### config.mk
export PLATFORM = asap7
export DESIGN_NAME = result_accum_pack_flat
export DESIGN_NICKNAME = d
export VERILOG_FILES = /design/src/rtl/result_accum_pack_if.sv /design/src/rtl/result_accum_pack.sv /design/src/flat_wrapper.sv
export SDC_FILE = /design/constraint.sdc
export NUM_CORES = 1
export LEC_CHECK = 0
export ABC_AREA = 1
export BUFFER_PORTS_ARGS = -buffer_cell BUFx2_ASAP7_75t_R
export CORE_MARGIN = 1.2
export CORE_UTILIZATION = 28
export CORNER = TC
export DETAILED_ROUTE_END_ITERATION = 16
export SETUP_SLACK_MARGIN = 10.0
export SLEW_MARGIN = 25
export SYNTH_ARGS = -nofsm -noshare
export SYNTH_HDL_FRONTEND = slang
export SYNTH_SLANG_ARGS = --single-unit
### constraint.sdc
# times in ps, capacitances in fF
create_clock -name clk -period 431 [get_ports clk]
set_input_delay 43.1 -clock clk [delete_from_list [all_inputs] [get_ports clk]]
set_output_delay 43.1 -clock clk [all_outputs]
set_load 2 [all_outputs]
### src/rtl/result_accum_pack_if.sv
// result_accum_pack_if
// Bundles the psum handshake from the PE array, the per-layer controls
// (layer_start, bias, flush) and the write port into the result memory.
// slave is the view of result_accum_pack; master is the view of whoever drives it.
interface result_accum_pack_if #(
    parameter int CNT_W = 16
);
    logic             layer_start;
    logic             psum_valid;
    logic [31:0]      psum_data;
    logic             psum_ready;
    logic [31:0]      bias;
    logic             flush;
    logic             write_result_signal;
    logic [31:0]      write_result_data;
    logic [CNT_W-1:0] result_count;

    modport master (
        output layer_start, psum_valid, psum_data, bias, flush,
        input  psum_ready, write_result_signal, write_result_data, result_count
    );

    modport slave (
        input  layer_start, psum_valid, psum_data, bias, flush,
        output psum_ready, write_result_signal, write_result_data, result_count
    );
endinterface

### src/rtl/result_accum_pack.sv
// result_accum_pack
// Accumulates ACC_CNT signed partial sums per output pixel (seeded with a
// per-pixel bias), rescales by an arithmetic right shift, saturates to 16 bits
// and packs two pixels per 32-bit word for the result memory.
// Build option: define RESULT_RELU_EN to clamp pixels to [0, 32767] (ReLU);
// otherwise pixels saturate to the signed range [-32768, 32767].
module result_accum_pack #(
    parameter int ACC_CNT = 3,
    parameter int SHIFT   = 8,
    parameter int CNT_W   = 16
) (
    input logic                clk,
    input logic                rst,
    result_accum_pack_if.slave bus
);
    localparam int               IDX_W    = (ACC_CNT > 1) ? $clog2(ACC_CNT) : 1;
    localparam logic [IDX_W-1:0] LAST_IDX = IDX_W'(ACC_CNT - 1);

    typedef enum logic [1:0] {
        ACCUM,
        POST,
        WRITE
    } state_t;

    state_t             state;
    logic signed [39:0] acc;
    logic [IDX_W-1:0]   psum_idx;
    logic               half_sel;
    logic [15:0]        low_hold;
    logic               write_result_signal;
    logic [31:0]        write_result_data;
    logic [CNT_W-1:0]   result_count;

    logic               flush_take;
    logic               psum_ready;
    logic               xfer;
    logic signed [39:0] psum_ext;
    logic signed [39:0] bias_ext;
    logic signed [39:0] acc_sum;
    logic signed [39:0] shifted;
    logic [15:0]        sat_val;

    // A flush only makes sense between pixels with a lone low half waiting;
    // it steals the cycle, so no psum is taken alongside it.
    assign flush_take = (state == ACCUM) && bus.flush && !bus.layer_start &&
                        (psum_idx == '0) && half_sel;
    assign psum_ready = (state == ACCUM) && !bus.layer_start && !flush_take;
    assign xfer       = bus.psum_valid && psum_ready;

    assign psum_ext = {{8{bus.psum_data[31]}}, bus.psum_data};
    assign bias_ext = {{8{bus.bias[31]}}, bus.bias};
    assign acc_sum  = ((psum_idx == '0) ? bias_ext : acc) + psum_ext;
    assign shifted  = acc >>> SHIFT;

    assign bus.psum_ready          = psum_ready;
    assign bus.write_result_signal = write_result_signal;
    assign bus.write_result_data   = write_result_data;
    assign bus.result_count        = result_count;

    // Rescaled accumulator clipped to a 16-bit pixel (ReLU or signed saturation).
    always_comb begin
        sat_val = shifted[15:0];
`ifdef RESULT_RELU_EN
        if (shifted < 40'sd0) begin
            sat_val = 16'h0000;
        end else if (shifted > 40'sd32767) begin
            sat_val = 16'h7FFF;
        end
`else
        if (shifted > 40'sd32767) begin
            sat_val = 16'h7FFF;
        end else if (shifted < -40'sd32768) begin
            sat_val = 16'h8000;
        end
`endif
    end

    // Pixel FSM: accumulate psums, post-process one cycle, emit a packed word.
    always_ff @(posedge clk or posedge rst) begin
        if (rst) begin
            state               <= ACCUM;
            acc                 <= '0;
            psum_idx            <= '0;
            half_sel            <= 1'b0;
            low_hold            <= '0;
            write_result_signal <= 1'b0;
            write_result_data   <= '0;
            result_count        <= '0;
        end else if (bus.layer_start) begin
            state               <= ACCUM;
            acc                 <= '0;
            psum_idx            <= '0;
            half_sel            <= 1'b0;
            low_hold            <= '0;
            write_result_signal <= 1'b0;
            write_result_data   <= '0;
            result_count        <= '0;
        end else begin
            write_result_signal <= 1'b0;
            write_result_data   <= '0;
            case (state)
                ACCUM: begin
                    if (flush_take) begin
                        write_result_signal <= 1'b1;
                        write_result_data   <= {16'h0000, low_hold};
                        result_count        <= result_count + 1'b1;
                        half_sel            <= 1'b0;
                        state               <= WRITE;
                    end else if (xfer) begin
                        acc <= acc_sum;
                        if (psum_idx == LAST_IDX) begin
                            psum_idx <= '0;
                            state    <= POST;
                        end else begin
                            psum_idx <= psum_idx + 1'b1;
                        end
                    end
                end
                POST: begin
                    if (!half_sel) begin
                        low_hold <= sat_val;
                        half_sel <= 1'b1;
                        state    <= ACCUM;
                    end else begin
                        write_result_signal <= 1'b1;
                        write_result_data   <= {sat_val, low_hold};
                        result_count        <= result_count + 1'b1;
                        half_sel            <= 1'b0;
                        state               <= WRITE;
                    end
                end
                WRITE: begin
                    state <= ACCUM;
                end
                default: begin
                    state <= ACCUM;
                end
            endcase
        end
    end
endmodule

### src/flat_wrapper.sv
// flat-port wrapper written by rule: the top's interface ports become plain ports
module result_accum_pack_flat 
#(
    parameter int ACC_CNT = 3,
    parameter int SHIFT   = 8,
    parameter int CNT_W   = 16
)
  (clk, rst, bus_layer_start, bus_psum_valid, bus_psum_data, bus_bias, bus_flush, bus_psum_ready, bus_write_result_signal, bus_write_result_data, bus_result_count);
  result_accum_pack_if #(.CNT_W(CNT_W)) bus_i ();
  input logic clk;
  input logic rst;
  input wire logic [$bits(bus_i.layer_start)-1:0] bus_layer_start;
  input wire logic [$bits(bus_i.psum_valid)-1:0] bus_psum_valid;
  input wire logic [$bits(bus_i.psum_data)-1:0] bus_psum_data;
  input wire logic [$bits(bus_i.bias)-1:0] bus_bias;
  input wire logic [$bits(bus_i.flush)-1:0] bus_flush;
  output wire logic [$bits(bus_i.psum_ready)-1:0] bus_psum_ready;
  output wire logic [$bits(bus_i.write_result_signal)-1:0] bus_write_result_signal;
  output wire logic [$bits(bus_i.write_result_data)-1:0] bus_write_result_data;
  output wire logic [$bits(bus_i.result_count)-1:0] bus_result_count;
  assign bus_i.layer_start = bus_layer_start;
  assign bus_i.psum_valid = bus_psum_valid;
  assign bus_i.psum_data = bus_psum_data;
  assign bus_i.bias = bus_bias;
  assign bus_i.flush = bus_flush;
  assign bus_psum_ready = bus_i.psum_ready;
  assign bus_write_result_signal = bus_i.write_result_signal;
  assign bus_write_result_data = bus_i.write_result_data;
  assign bus_result_count = bus_i.result_count;
  result_accum_pack #(.ACC_CNT(ACC_CNT), .SHIFT(SHIFT), .CNT_W(CNT_W)) u_core (.clk(clk), .rst(rst), .bus(bus_i));
endmodule
# [Yosys cells after proc, flatten, opt, wreduce, memory -nomap -nowiden]
# Cells that the tools add are included.
[totals] in_bits=69 wordCells=78 regBits=110 output_inout_bits=50
[op_classes] n_eq_ne=8 n_addsub=3 n_lt_le_gt_ge=2 n_mux=37 reduce_logical=20
[ops] op="40-bit two-way mux" n=5
[ops] op="16-bit two-way mux" n=9
[ops] op="32-bit two-way mux" n=2
[ops] op="32-bit case mux with 2 select lines" n=1
[ops] op="40-bit by 32-bit adder with 40-bit output" n=1
[ops] op="32-bit by 16-bit greater-than comparator with 1-bit output (second input constant)" n=1
[ops] op="32-bit by 16-bit < comparator with 1-bit output (second input constant)" n=1
[ops] op="16-bit case mux with 2 select lines" n=1
[ops] op="2-bit two-way mux" n=10
[ops] op="16-bit by 1-bit adder with 16-bit output (second input constant)" n=1
[ops] op="1-bit logical AND" n=7
[ops] op="1-bit two-way mux" n=6
[ops] op="3-bit by 2-bit != test with 1-bit output (second input constant)" n=2
[ops] op="2-bit AND reduction" n=3
[ops] op="3-bit AND reduction" n=2
[ops] op="2-bit nonzero test" n=3
[ops] op="2-bit zero test" n=2
[ops] op="2-bit != test (second input constant)" n=2
[ops] op="4-bit by 2-bit != test with 1-bit output (second input constant)" n=1
[ops] op="4-bit by 3-bit != test with 1-bit output (second input constant)" n=1
[ops] op="1-bit case mux with 2 select lines" n=2
[ops] op="2-bit case mux with 2 select lines" n=1
[ops] op="3-bit nonzero test" n=1
[ops] op="2-bit by 1-bit adder with 2-bit output (second input constant)" n=1
[ops] op="other kinds (3)" n=4

# [Logic depth before layout (Yosys ltp)]
# Gate-level depths: netlist of run 1.
[logic_depth] depth_word=12 mapped_depth=18 depth_no_buf=15

# [Least setup slack after synthesis of run 1]
# Ideal clock, no wire load.
[synth_timing] path_type="reg2reg" start="register u_core.psum_idx[1]" end="register u_core.acc[30]" setup_ps=23.7 stages_incl_launch_ff=18 period_less_slack_ps=425.1 arrival_ps=401.4 path_buffers=3 setup_slack_ps=5.9 t_required_ps=407.3 cell_sequence="DFFASRHQNx1 > BUFx12f > NAND2x2 > BUFx12f > BUFx12f > NOR2x2 > OAI21x1 > FAx1 > INVx1 > NOR3x2 > NAND2x2 > NOR2x2 > NOR2x2 > OAI21x1 > AOI21x1 > OAI21x1 > AND2x2 > OAI21x1"
[synth_via] elab_chain_cells=8 elab_cells_between_ends=15 classes_between="add/sub (1); eq/ne (1); mux (5); reduce/logical (8)"
[synth_lines] item="start, declared" line_no="result_accum_pack.sv:27" text="logic [IDX_W-1:0] psum_idx;"
[synth_lines] item="start signal, assigned" line_no="result_accum_pack.sv:115" text="psum_idx <= psum_idx + 1'b1;"
[synth_lines] item="2-bit zero test *" line_no="result_accum_pack.sv:46, result_accum_pack.sv:52"
[synth_lines] item="parallel branches: the longest is 7 deep, another holds 40-bit by 32-bit adder with 40-bit output"
[synth_lines] item="end signal, assigned" line_no="result_accum_pack.sv:110" text="acc <= acc_sum;"
[synth_lines] item="end, declared" line_no="result_accum_pack.sv:26" text="logic signed [39:0] acc;"
# Mark *: on every way between the ends. The select of a mux whose other input is x is not followed.
# A chain may end at the register's enable or synchronous reset.

# [Worst setup path after layout of run 1]
[layout_timing] start="register u_core.psum_idx[0]" end="register u_core.acc[28]"
# Same word-level chain as after synthesis.

==> results of run 1 <==
==> routing by layer <==
metal | up-vias | global-route usage | wire [µm]
M1 | 4831 | - | -
M2 | 6723 | 0.157 | 1450
M3 | 545 | 0.146 | 1980
M4 | 105 | 0.0180 | 304
M5 | 0 | 0.0199 | 147
M6 | 0 | 0 | 0
M7 | - | 0 | 0
==> cell usage after synthesis (all sizes together) <==
cell type / n / area, µm²
AND2: 35 / 3.12
AND3: 48 / 4.20
AND4: 5 / 0.510
AND5: 5 / 0.583
AO21: 34 / 2.97
AO22: 18 / 2.38
AO32: 14 / 1.63
AOI21: 119 / 13.9
AOI211: 1 / 0.175
AOI22: 1 / 0.146
BUF: 39 / 5.39
DFFASRHQN: 110 / 41.7
FA: 1 / 0.204
INV: 318 / 14.1
MAJ: 1 / 0.131
NAND2: 164 / 15.2
NAND3: 30 / 4.81
NOR2: 160 / 14.9
NOR3: 14 / 2.38
OA21: 25 / 2.55
OAI21: 145 / 16.9
OAI22: 6 / 0.875
OR2: 3 / 0.262
OR3: 8 / 0.700
OR4: 3 / 0.306
TIEHI: 1 / 0.0437
XNOR2: 1 / 0.160
XOR2: 11 / 1.76
==> kinds of logic after synthesis <==
logic type	share of synthesized area
AO/OA/AOI/OAI	0.273
XOR/XNOR	0.0127
adder cells (fa/ha/maj)	0.00221
buffers and inverters	0.128
flip-flops	0.274
other	0.000288
AND/OR/NAND/NOR	0.309
==> repair_timing <==
| item | 4_1_cts | 5_1_grt |
|---|---|---|
| gates resized for setup | 20 | 40 |
| pin swaps | 44 | 87 |
| endpoints found under the hold margin | 0 | 9 |
| setup buffers | 39 | 39 |
| endpoints found under the setup margin | 22 | 30 |
| cloned | 2 | 3 |
| hold buffers | 0 | 1 |
==> metrics by stage <==
step / TNS (ps) / hold slack [ps] / area [µm²] / instances / total power [W]
4_1_cts: 0 / 4.34 / 183 / 1847 / 0.00214
3_3_place_gp: -36.2 / 63.3 / 176 / 1791 / 0.00183
2_1_floorplan: 0 / 54.0 / 157 / 1429 / 0.00156
6_report: -1.10 / 5.26 / 189 / 1889 / 0.00224
3_5_place_dp: -73.6 / 64.4 / 176 / 1791 / 0.00185
5_1_grt: -154 / 3.42 / 189 / 1889 / 0.00233
==> worst max path at each step <==
stage	start	depth (start not counted)	to	slack (ps)
final	u_core.psum_idx[0]	14	u_core.acc[28]	-1
after global routing	u_core.psum_idx[0]	14	u_core.acc[28]	-18
after CTS	u_core.psum_idx[0]	15	u_core.acc[22]	0.1
after detailed placement	u_core.psum_idx[0]	16	u_core.acc[30]	-16
after global placement	u_core.psum_idx[0]	16	u_core.acc[30]	-15
after floorplan	u_core.psum_idx[1]	17	u_core.acc[30]	6
==> critical path, cell delays in order (launching register included) <==
cell         delay, ps
DFFASRHQNx1         78
BUFx6f              31
BUFx6f              20
AOI21x1             16
OAI21x1             19
FAx1                37
INVx1               26
NOR3x2              25
AOI21x1             18
NOR2x1              24
OAI21x1             19
OAI21x1             32
AOI21x1             22
AND2x2              26
OAI21x1             12
==> power groups by stage <==
stage               clock (W)  combinational (W)  sequential [W]
floorplan                   0            0.00126        0.000294
global placement            0            0.00153        0.000303
detailed placement          0            0.00154        0.000304
CTS                  0.000198            0.00164        0.000297
global route         0.000208            0.00182        0.000301
finish               0.000196            0.00174        0.000298
==> layout make-up <==
type | instances | area [µm²] | share of cell area
inverters | 318 | 14.3 | 0.0754
well taps | 170 | 4.96 | 0.0262
tie cells | 110 | 4.81 | 0.0254
flip-flops and latches | 110 | 41.7 | 0.221
multi-input cells | 853 | 92.4 | 0.489
clock inverters | 5 | 0.729 | 0.00386
repair buffers | 313 | 28.6 | 0.151
clock buffers | 10 | 1.65 | 0.00871
==> cell usage in the layout, fill, tap and decap left out, types with 26 or more instances in the layout <==
cell type and n:
AND2x2 33, AND3x1 44, AO21x1 33, AOI21x1 119
BUFx2 120, BUFx3 158, DFFASRHQNx1 110, INVx1 297
NAND2x1 143, NAND3x1 29, NOR2x1 134, NOR2x2 26
OAI21x1 145, TIEHIx1 110
==> state kept, by name, indices dropped and copies added (netlist names) <==
register and cells:
u_core.bus.write_result_data 32, u_core.state 2, u_core.psum_idx 2, u_core.low_hold 16, u_core.acc 40, u_core.bus.write_result_signal 1, u_core.bus.result_count 16, u_core.half_sel 1
==> out/summary.json, run 1 <==
{
  "route.final.wire_length_um": 3880,
  "ioPinCount": 119,
  "maxClockFrequency_ghz": 2.31,
  "globalRouteTotalUtil": 0.0703,
  "dp_slack_ps": -16.3,
  "routed-via-count": 12200,
  "worst_skew_pair_later_pin_latency_ps": 60,
  "seqPwrFrac": 0.133,
  "fin_util": 0.355,
  "postSynthCellCount": 1320,
  "drcViolationCount": 0,
  "synthDistinctLibCells": 39,
  "global_route_wire_length_before_repair_um": 5960,
  "effective_utilization_at_floorplan": 0.285,
  "reg2reg_depth": 14,
  "layout-drive-gt1-share": 0.280,
  "area_growth_syn_to_layout_pct": 24.4,
  "first_iter_violations": 183,
  "timing_max_transition_violations_final": 0,
  "layout_setup_ws_ps": -1.10,
  "cts-htree-levels": 3,
  "violations": "negative setup slack",
  "worst_setup_path_start_kind": "flop",
  "grt_overflow_total": 0,
  "worst_r2r_startpoint": "u_core.psum_idx[0]",
  "pwr_density_cell_nw_per_um2": 11800,
  "avgRoutedWirePerCell_um": 2.05,
  "place_congestion": 0.567,
  "run_status": "finished with violations",
  "maximum_vdd_drop_v": 0.00379,
  "power.switching_fraction": 0.527,
  "rr_endpoint": "u_core.acc[28]",
  "hpwlAfterDp_um": 3180,
  "via_per_inst": 6.46,
  "detailedRoute.firstPassIterationCount": 3,
  "fillerInstances": 2640,
  "arrival_time_of_the_worst_setup_path_ps": 473,
  "cts.root.buffer_cell": "BUFx8",
  "floorplan.die.height_um": 25.7,
  "chipWidth_um": 25.7,
  "timing.max_cap.violations": 0,
  "tightestPinTransition_ps": 199,
  "diodes": 0,
  "grt_setup_unrepaired": "yes",
  "ant_nets": 0,
  "timing.critical_path.required_ps": 472,
  "final-setup-viol-count": 1,
  "worstSetupEndpointType": "flop",
  "core_um2": 533,
  "timing.slew.headroom": 0.377,
  "ys_seq_elements": 110,
  "worstHoldPathType": "input port to async pin",
  "floorplan.rows": 85,
  "ff2ff_setup_slack_ps": -1,
  "cts-root-to-sink-buffers": 2,
  "power.internal_w": 0.00106,
  "area_enclosed_by_the_die_boundary_um2": 660,
  "final_nets": 1785,
  "port_buffers": 118,
  "numClockSinks": 110,
  "pin_count_of_the_biggest_net_entering_global_routing": 65,
  "clock_tree_from_tritoncts": "done",
  "worstPathMaxFanout": 5,
  "path_class": "flop to flop",
  "proportion_of_power_drawn_by_combinational_gates": 0.779,
  "synth_warnings": 1,
  "cts_made_buffers": 9,
  "cellLeakagePower_nw": 143,
  "mappedNetlistArea_um2": 152,
  "timing.final.crit_period_ps": 432,
  "sequential_to_total_area_share_from_yosys_stat": 0.274,
  "finalClockSkew_ps": 5.19,
  "final.period_utilization": 1.00,
  "syn-mean-instance-area_um2": 0.115,
  "via_count_of_the_first_global_routing_pass": 11300,
  "clkPwrFrac": 0.087,
  "p_sw_w": 0.00118,
  "clk_transition_reported_paths_ps": 21,
  "hold_viol": 0
}
No activity file was read; power rests on OpenSTA's default activity.
==> run 2, diff against run 1 <==
--- a/config.mk
+++ b/config.mk
@@ -8,9 +8,10 @@
 export ABC_AREA = 1
 export BUFFER_PORTS_ARGS = -buffer_cell BUFx2_ASAP7_75t_R
 export CORE_MARGIN = 1.2
-export CORE_UTILIZATION = 28
+export CORE_UTILIZATION = 55
 export CORNER = TC
 export DETAILED_ROUTE_END_ITERATION = 16
+export PLACE_DENSITY = 0.8
 export SETUP_SLACK_MARGIN = 10.0
 export SLEW_MARGIN = 25
 export SYNTH_ARGS = -nofsm -noshare
==> run 2 against run 1 <==
Net effect: the flow now finishes without violations; sequential power about the same; non-clock buffer count decreased by 42; design area decreased by 3.4%; worst hold slack improved by 2.3 ps; combinational power decreased by 5%; die area decreased by 45%; maximum frequency increased by 0.66%; sequential share of layout area increased by 0.78 points; critical path type unchanged; highest routed layer unchanged.
==> out/summary.json, run 2 (synthesis results as in run 1) <==
{
  "run_status": "complete, no violations",
  "worstSetupEndpointType": "flop",
  "arrival_time_of_the_worst_setup_path": {"value": 486, "unit": "ps", "change": "+13 ps"},
  "path_class": "flop to flop",
  "global_route_wire_length_before_repair": {"value": 5410, "unit": "µm", "change": "-9.2%"},
  "finalHoldWorstSlack": {"value": 7.52, "unit": "ps", "change": "+2.26 ps"},
  "worstPathMaxFanout": {"value": 18, "change": "+13"},
  "maximum_vdd_drop": {"value": 0.00567, "unit": "V", "change": "+50%"},
  "numClockSinks": {"value": 110, "change": "unchanged"},
  "drcViolationCount": {"value": 0, "change": "unchanged"},
  "detailroute.wirelength.m3": {"value": 1820, "unit": "µm", "change": "-7.8%"},
  "first_iter_violations": {"value": 185, "change": "+1.1%"},
  "area_growth_syn_to_layout_pct": 20.2,
  "port_buffers": {"value": 118, "change": "unchanged"},
  "globalRouteTotalUtil": {"value": 0.114, "change": "+0.0432"},
  "cellLeakagePower": {"value": 135, "unit": "nW", "change": "-5.6%"},
  "timing.slew.headroom": {"value": 0.412, "change": "+0.0355"},
  "cts.root.buffer_cell": "BUFx4",
  "clock_tree_from_tritoncts": "done",
  "layout-drive-gt1-share": {"value": 0.256, "change": "-0.0240"},
  "floorplan.die.height": {"value": 19.0, "unit": "µm", "change": "-26%"},
  "pwr_density_cell": {"value": 11700, "unit": "nW/µm²", "change": "-1.4%"},
  "place_congestion": {"value": 0.599, "change": "+5.6%"},
  "cts_made_buffers": {"value": 9, "change": "unchanged"},
  "cp_slowest_cell": "DFFASRHQNx1",
  "timing.critical_path.required": {"value": 488, "unit": "ps", "change": "+16 ps"},
  "m4WireLength": {"value": 385, "unit": "µm", "change": "+27%"},
  "cts-htree-levels": {"value": 3, "change": "unchanged"},
  "largest_register_ffs": {"value": 40, "change": "unchanged"},
  "seqCellArea": {"value": 41.7, "unit": "µm²", "change": "unchanged"},
  "grt_setup_unrepaired": "yes",
  "path_cells": "BUFx6f, BUFx16f, AOI21x1, OAI21x1, FAx1, INVx1, NOR3x2, AOI21x1, NOR2x1, OAI21x1, OAI21x1, AOI21x1, AND2x2, OAI21x1",
  "layout_common_cells": "305 x INVx1, 145 x OAI21x1, 141 x NAND2x1, 136 x NOR2x1, 122 x BUFx3",
  "drt-m2-wl": {"value": 1160, "unit": "µm", "change": "-20%"},
  "timing_max_transition_violations_final": {"value": 0, "change": "unchanged"},
  "area_enclosed_by_the_die_boundary": {"value": 362, "unit": "µm²", "change": "-45%"},
  "final.period_utilization": {"value": 0.996, "change": "-0.00661"},
  "layoutNonFillerInstCount": {"value": 1799, "change": "-4.8%"},
  "chipWidth": {"value": 19.0, "unit": "µm", "change": "-26%"},
  "top_layer": "M5",
  "clk_transition_reported_paths": {"value": 36, "unit": "ps", "change": "+15 ps"},
  "multi_input_area": {"value": 92.2, "unit": "µm²", "change": "-0.21%"},
  "fillerInstances": {"value": 1429, "change": "-46%"},
  "hpwlAfterDp": {"value": 2770, "unit": "µm", "change": "-13%"},
  "effective_utilization_at_floorplan": {"value": 0.557, "change": "+0.271"},
  "detailedRoute.firstPassIterationCount": {"value": 4, "change": "+1"},
  "diodes": {"value": 0, "change": "unchanged"},
  "place.detailed.instances": {"value": 1738, "change": "-3.0%"},
  "worst_setup_path_start_kind": "flop",
  "ant_nets": {"value": 0, "change": "unchanged"},
  "pin_count_of_the_biggest_net_entering_global_routing": {"value": 62, "change": "-4.6%"},
  "cts-root-to-sink-buffers": {"value": 2, "change": "unchanged"},
  "ioPinCount": {"value": 119, "change": "unchanged"},
  "cp_common_cell": "OAI21x1",
  "finalClockSkew": {"value": 8.62, "unit": "ps", "change": "+3.43 ps"},
  "final-setup-viol-count": {"value": 0, "change": "-1"},
  "routed-via-count": {"value": 12300, "change": "+0.70%"},
  "avgRoutedWirePerCell": {"value": 1.93, "unit": "µm", "change": "-5.8%"},
  "most_common_cell_after_layout_fill_and_taps_aside": "INVx1",
  "max_flop_register": "u_core.acc",
  "worst_skew_pair_later_pin_latency": {"value": 74, "unit": "ps", "change": "+13 ps"},
  "floorplan.rows": {"value": 61, "change": "-28%"},
  "grt_overflow_total": {"value": 0, "change": "unchanged"},
  "via_count_of_the_first_global_routing_pass": {"value": 11200, "change": "-0.69%"},
  "route.final.wire_length": {"value": 3480, "unit": "µm", "change": "-10%"},
  "tightestPinTransition": {"value": 188, "unit": "ps", "change": "-11.4 ps"},
  "timing.final.crit_period": {"value": 429, "unit": "ps", "change": "-2.85 ps"},
  "core": {"value": 273, "unit": "µm²", "change": "-49%"},
  "final_nets": {"value": 1742, "change": "-2.4%"},
  "timing.max_cap.violations": {"value": 0, "change": "unchanged"},
  "maxClockFrequency": {"value": 2.33, "unit": "GHz", "change": "+0.66%"},
  "layout_top_registers": "u_core.acc x40, u_core.bus.write_result_data x32",
  "critPathMaxStageDelay": {"value": 67, "unit": "ps", "change": "-11 ps"},
  "worstHoldPathType": "input port to flop",
  "hold_viol": {"value": 0, "change": "unchanged"},
  "via_per_inst": {"value": 6.83, "change": "+5.7%"}
}
## run 2: cell types whose count changed in the layout (fill, tap and decap cells not counted), moves of 3 or more
| cell | delta |
|---|---|
| BUFx12f | -3 |
| BUFx8 | -8 |
| BUFx4f | -3 |
| AND3x1 | +3 |
| BUFx4 | +10 |
| BUFx3 | -36 |
| INVx1 | +8 |
| INVx2 | -8 |
## run 2: report_power, final
group          internal, W  switching, W  leakage, nW
combinational     0.000653       0.00100          116
clock            0.0000574      0.000121         2.31
sequential        0.000251     0.0000447         16.1
## run 2: cell type report
class / count / area share
Multi-Input combinational cell: 852 / 0.505
Clock buffer: 10 / 0.00599
Clock inverter: 6 / 0.00647
Timing Repair Buffer: 271 / 0.131
Tap cell: 122 / 0.0195
Tie cell: 110 / 0.0263
Inverter: 318 / 0.0774
Sequential cell: 110 / 0.228
## run 2: metal layers
metal  global-route usage  vias to the layer above
M7                      0                        -
M6                      0                        0
M5                 0.0231                        0
M4                 0.0198                      113
M3                  0.253                      837
M2                  0.254                     6597
M1                      -                     4743
## run 2: worst max-delay path, delay by kind of cell, from the launching register on
family	cells	cell delay (ps)
AO/OA/AOI/OAI	7	150
adder cells (fa/ha/maj)	1	34
buffers and inverters	3	77
flip-flops	1	67
AND/OR/NAND/NOR	3	76
## run 2: path summary, 6_finish.rpt
path	start	slack, ps	depth (start not counted)	end
worst max-delay path	u_core.psum_idx[0]	2	14	u_core.acc[28]
worst min-delay path	bus_psum_valid	8	3	u_core.acc[1]
min in group asynchronous	rst	14	3	u_core.bus.result_count[8]
worst max register to register	u_core.psum_idx[0]	2	14	u_core.acc[28]
max in group asynchronous	rst	294	4	u_core.bus.write_result_data[22]
worst min register to register	u_core.low_hold[10]	59	2	u_core.bus.write_result_data[10]
## run 2: repair_timing
action / in CTS / in global routing
hold endpoints to repair: 2 / 1
setup buffers: 12 / 29
endpoints found under the setup margin: 25 / 28
hold buffers: 2 / 1
gates resized for setup: 8 / 25
cloned: 2 / 0
pin swaps: 20 / 51
## run 2: per-stage QoR
step            util  setup WS (ps)  setup TNS, ps  cell area (µm²)  total power [W]
2_1_floorplan      -           6.09              0              157          0.00156
3_3_place_gp   0.637           2.46              0              174          0.00180
3_5_place_dp   0.637          -5.73          -22.2              174          0.00182
4_1_cts        0.654           10.4              0              178          0.00203
5_1_grt        0.669          -10.4          -42.6              183          0.00221
6_report       0.669           1.75              0              183          0.00213
==> run 3, diff against run 2 <==
--- a/config.mk
+++ b/config.mk
@@ -8,12 +8,13 @@
 export ABC_AREA = 1
 export BUFFER_PORTS_ARGS = -buffer_cell BUFx2_ASAP7_75t_R
 export CORE_MARGIN = 1.2
-export CORE_UTILIZATION = 55
+export CORE_UTILIZATION = 61
 export CORNER = TC
 export DETAILED_ROUTE_END_ITERATION = 16
-export PLACE_DENSITY = 0.8
+export PLACE_DENSITY = 0.84
 export SETUP_SLACK_MARGIN = 10.0
-export SLEW_MARGIN = 25
+export SKIP_CTS_REPAIR_TIMING = 1
+export SLEW_MARGIN = 30
 export SYNTH_ARGS = -nofsm -noshare
 export SYNTH_HDL_FRONTEND = slang
 export SYNTH_SLANG_ARGS = --single-unit
==> constraint.sdc (replaced) <==
# times in ps, capacitances in fF
create_clock -name clk -period 440 [get_ports clk]
set_input_delay 44 -clock clk [delete_from_list [all_inputs] [get_ports clk]]
set_output_delay 44 -clock clk [all_outputs]
set_load 2 [all_outputs]
==> run 3 against run 2 <==
Net effect: sequential power shrank 2%; core utilization grew 7.8 points; clock skew shrank 0.92 ps; count of clock-buffer cells in the layout is the same; power shrank 3.6%; die area shrank 8.6%; final cell count shrank 1.6%; non-clock buffer count shrank 22; routed wire length shrank 0.95%; critical path depth grew 1; largest power group unchanged; highest routed layer unchanged.
==> out/summary.json, run 3 (synthesis results as in run 1) <==
{
  "floorplan.die.height": {"value": 18.2, "unit": "µm", "change": "-4.4%"},
  "power.switching_fraction": {"value": 0.554, "change": "+0.00518"},
  "cp_slowest_cell": "DFFASRHQNx1",
  "worstSetupEndpointType": "flop",
  "grt_setup_unrepaired": "yes",
  "proportion_of_power_drawn_by_combinational_gates": {"value": 0.780, "change": "+0.002"},
  "timing.slew.headroom": {"value": 0.294, "change": "-0.118"},
  "most_common_cell_after_layout_fill_and_taps_aside": "INVx1",
  "timing.final.crit_period": {"value": 435, "unit": "ps", "change": "+5.34 ps"},
  "avgRoutedWirePerCell": {"value": 1.95, "unit": "µm", "change": "+0.67%"},
  "place_congestion": {"value": 0.592, "change": "-1.2%"},
  "via_per_inst": {"value": 6.85, "change": "+0.24%"},
  "worst_setup_path_start_kind": "flop",
  "timing.critical_path.required": {"value": 497, "unit": "ps", "change": "+9 ps"},
  "detailroute.wirelength.m3": {"value": 1780, "unit": "µm", "change": "-2.3%"},
  "routed-via-count": {"value": 12100, "change": "-1.4%"},
  "seqPwrFrac": {"value": 0.141, "change": "+0.002"},
  "clkPwrFrac": {"value": 0.079, "change": "-0.005"},
  "ff2ff_setup_slack": {"value": 5, "unit": "ps", "change": "+4 ps"},
  "cellLeakagePower": {"value": 133, "unit": "nW", "change": "-1.4%"},
  "chipWidth": {"value": 18.2, "unit": "µm", "change": "-4.4%"},
  "rr_endpoint": "u_core.acc[37]",
  "path_cells": "BUFx3, BUFx12f, BUFx4, NAND3x1, AOI21x1, NOR2x2, NAND2x2, NOR2x1, NAND2x1, NOR2x1, NOR2x1, OAI21x1, AOI21x1, AND2x2, OAI21x1",
  "m4WireLength": {"value": 442, "unit": "µm", "change": "+15%"},
  "route.final.wire_length": {"value": 3450, "unit": "µm", "change": "-0.95%"},
  "cts-root-to-sink-buffers": {"value": 2, "change": "unchanged"},
  "reg2reg_depth": {"value": 15, "change": "+1"},
  "layout_setup_ws": {"value": 5.40, "unit": "ps", "change": "+3.66 ps"},
  "final_design_area_no_fill": {"value": 181, "unit": "µm²", "change": "-1.1%"},
  "dp_slack": {"value": -11.5, "unit": "ps", "change": "-5.78 ps"},
  "core": {"value": 242, "unit": "µm²", "change": "-11%"},
  "hold_viol": {"value": 0, "change": "unchanged"},
  "worstHoldPathType": "input port to flop",
  "ant_nets": {"value": 0, "change": "unchanged"},
  "numClockSinks": {"value": 110, "change": "unchanged"},
  "finalClockSkew": {"value": 7.70, "unit": "ps", "change": "-0.922 ps"},
  "cp-startpoint": "u_core.psum_idx[1]",
  "floorplan.rows": {"value": 57, "change": "-6.6%"},
  "ioPinCount": {"value": 119, "change": "unchanged"},
  "hpwlAfterDp": {"value": 2670, "unit": "µm", "change": "-3.4%"},
  "max_flop_register": "u_core.acc",
  "p_sw": {"value": 0.00114, "unit": "W", "change": "-2.7%"},
  "pwr_density_cell": {"value": 11400, "unit": "nW/µm²", "change": "-2.6%"},
  "worst_r2r_startpoint": "u_core.psum_idx[1]",
  "timing.hold.worst_path_depth": {"value": 3, "change": "unchanged"},
  "report.power.total": {"value": 0.00205, "unit": "W", "change": "-3.6%"},
  "maxClockFrequency": {"value": 2.30, "unit": "GHz", "change": "-1.2%"},
  "hold_end": "u_core.bus.result_count[1]",
  "final-setup-viol-count": {"value": 0, "change": "unchanged"},
  "cts.root.buffer_cell": "BUFx4",
  "first_iter_violations": {"value": 219, "change": "+18%"},
  "final_nets": {"value": 1721, "change": "-1.2%"},
  "cts_made_buffers": {"value": 9, "change": "unchanged"},
  "timing_max_transition_violations_final": {"value": 0, "change": "unchanged"},
  "clk_transition_reported_paths": {"value": 35, "unit": "ps", "change": "about the same"},
  "drcViolationCount": {"value": 0, "change": "unchanged"},
  "worstPathMaxFanout": {"value": 8, "change": "-10"},
  "area_growth_syn_to_layout_pct": 18.9,
  "critPathMaxStageDelay": {"value": 68, "unit": "ps", "change": "about the same"},
  "port_buffers": {"value": 118, "change": "unchanged"},
  "effective_utilization_at_floorplan": {"value": 0.628, "change": "+0.0718"},
  "layout_common_cells": "299 x INVx1, 145 x OAI21x1, 138 x NAND2x1, 134 x NOR2x1, 120 x BUFx2",
  "final.period_utilization": {"value": 0.988, "change": "-0.00823"},
  "drt-m2-wl": {"value": 1110, "unit": "µm", "change": "-4.6%"},
  "worst_skew_pair_later_pin_latency": {"value": 72, "unit": "ps", "change": "-2 ps"},
  "holdCritStartpoint": "bus_layer_start",
  "cp_common_cell": "NOR2x1",
  "largest_register_ffs": {"value": 40, "change": "unchanged"},
  "dpl-instance-area": {"value": 169, "unit": "µm²", "change": "-2.9%"},
  "arrival_time_of_the_worst_setup_path": {"value": 491, "unit": "ps", "change": "+5 ps"},
  "run_status": "complete, no violations",
  "layout_top_registers": "u_core.acc x40, u_core.bus.write_result_data x32",
  "pin_count_of_the_biggest_net_entering_global_routing": {"value": 62, "change": "unchanged"},
  "power.internal": {"value": 0.000916, "unit": "W", "change": "-4.7%"},
  "cts-htree-levels": {"value": 3, "change": "unchanged"},
  "via_count_of_the_first_global_routing_pass": {"value": 10800, "change": "-4.4%"},
  "detailedRoute.firstPassIterationCount": {"value": 6, "change": "+2"},
  "area_enclosed_by_the_die_boundary": {"value": 331, "unit": "µm²", "change": "-8.6%"},
  "global_route_wire_length_before_repair": {"value": 5080, "unit": "µm", "change": "-6.0%"},
  "diodes": {"value": 0, "change": "unchanged"},
  "maximum_vdd_drop": {"value": 0.00397, "unit": "V", "change": "-30%"},
  "timing.max_cap.violations": {"value": 0, "change": "unchanged"},
  "layout-drive-gt1-share": {"value": 0.253, "change": "-0.00279"},
  "globalRouteTotalUtil": {"value": 0.117, "change": "+0.00397"},
  "path_class": "flop to flop",
  "grt_overflow_total": {"value": 0, "change": "unchanged"},
  "tightestPinTransition": {"value": 226, "unit": "ps", "change": "+37.8 ps"},
  "clock_tree_from_tritoncts": "done"
}
==> run 3: changes by cell type in the layout (fill, tap and decap cells not counted), moves of 3 or more <==
cell | before | now
INVx2 | 11 | 17
NAND2x1 | 141 | 138
BUFx6f | 22 | 15
BUFx12f | 2 | 8
INVx1 | 305 | 299
BUFx3 | 122 | 104
NAND2x2 | 23 | 26
==> run 3: area by class of cell <==
| cell class | count | area (µm²) |
|---|---|---|
| Clock inverter | 6 | 0.875 |
| Tap cell | 114 | 3.32 |
| Inverter | 318 | 14.2 |
| Sequential cell | 110 | 41.7 |
| Multi-Input combinational cell | 853 | 92.4 |
| Clock buffer | 10 | 0.991 |
| Timing Repair Buffer | 249 | 22.4 |
| Tie cell | 110 | 4.81 |
| Fill cell | 1122 | 61.1 |
==> run 3: power groups by stage <==
stage	clock (W)	sequential [W]	combinational, W
finish	0.000162	0.000289	0.00160
global route	0.000170	0.000291	0.00166
CTS	0.000162	0.000289	0.00140
detailed placement	0	0.000296	0.00139
global placement	0	0.000296	0.00138
floorplan	0	0.000289	0.00123
==> run 3: worst max path at each step <==
stage,end,slack [ps]
after detailed placement,u_core.acc[38],-12
after global placement,u_core.acc[38],-1
after global routing,u_core.acc[37],-10
after floorplan,u_core.acc[30],15
after CTS,u_core.acc[33],-12
final,u_core.acc[37],5
==> run 3: per-stage QoR <==
| stage | util | TNS, ps | cells | hold WS, ps |
|---|---|---|---|---|
| after floorplan | - | 0 | 1429 | 54.9 |
| after CTS | 0.706 | -38.7 | 1693 | -8.06 |
| final | 0.747 | 0 | 1770 | 2.81 |
| after detailed placement | 0.698 | -28.1 | 1677 | 64.4 |
| after global routing | 0.747 | -32.2 | 1770 | 1.85 |
| after global placement | 0.698 | -1.08 | 1677 | 63.7 |
==> run 3: critical path: cells and delay by family, from the launching register on <==
family	cells	cell delay, ps
flops	1	68
compound gates	4	93
buf+inv	3	86
simple gates	8	167
==> run 3: layer usage <==
layer | track usage | share of wire
M4 | 0.0246 | 0.13
M2 | 0.267 | 0.32
M5 | 0.0249 | 0.034
M3 | 0.253 | 0.52
M6 | 0 | 0
M7 | 0 | 0
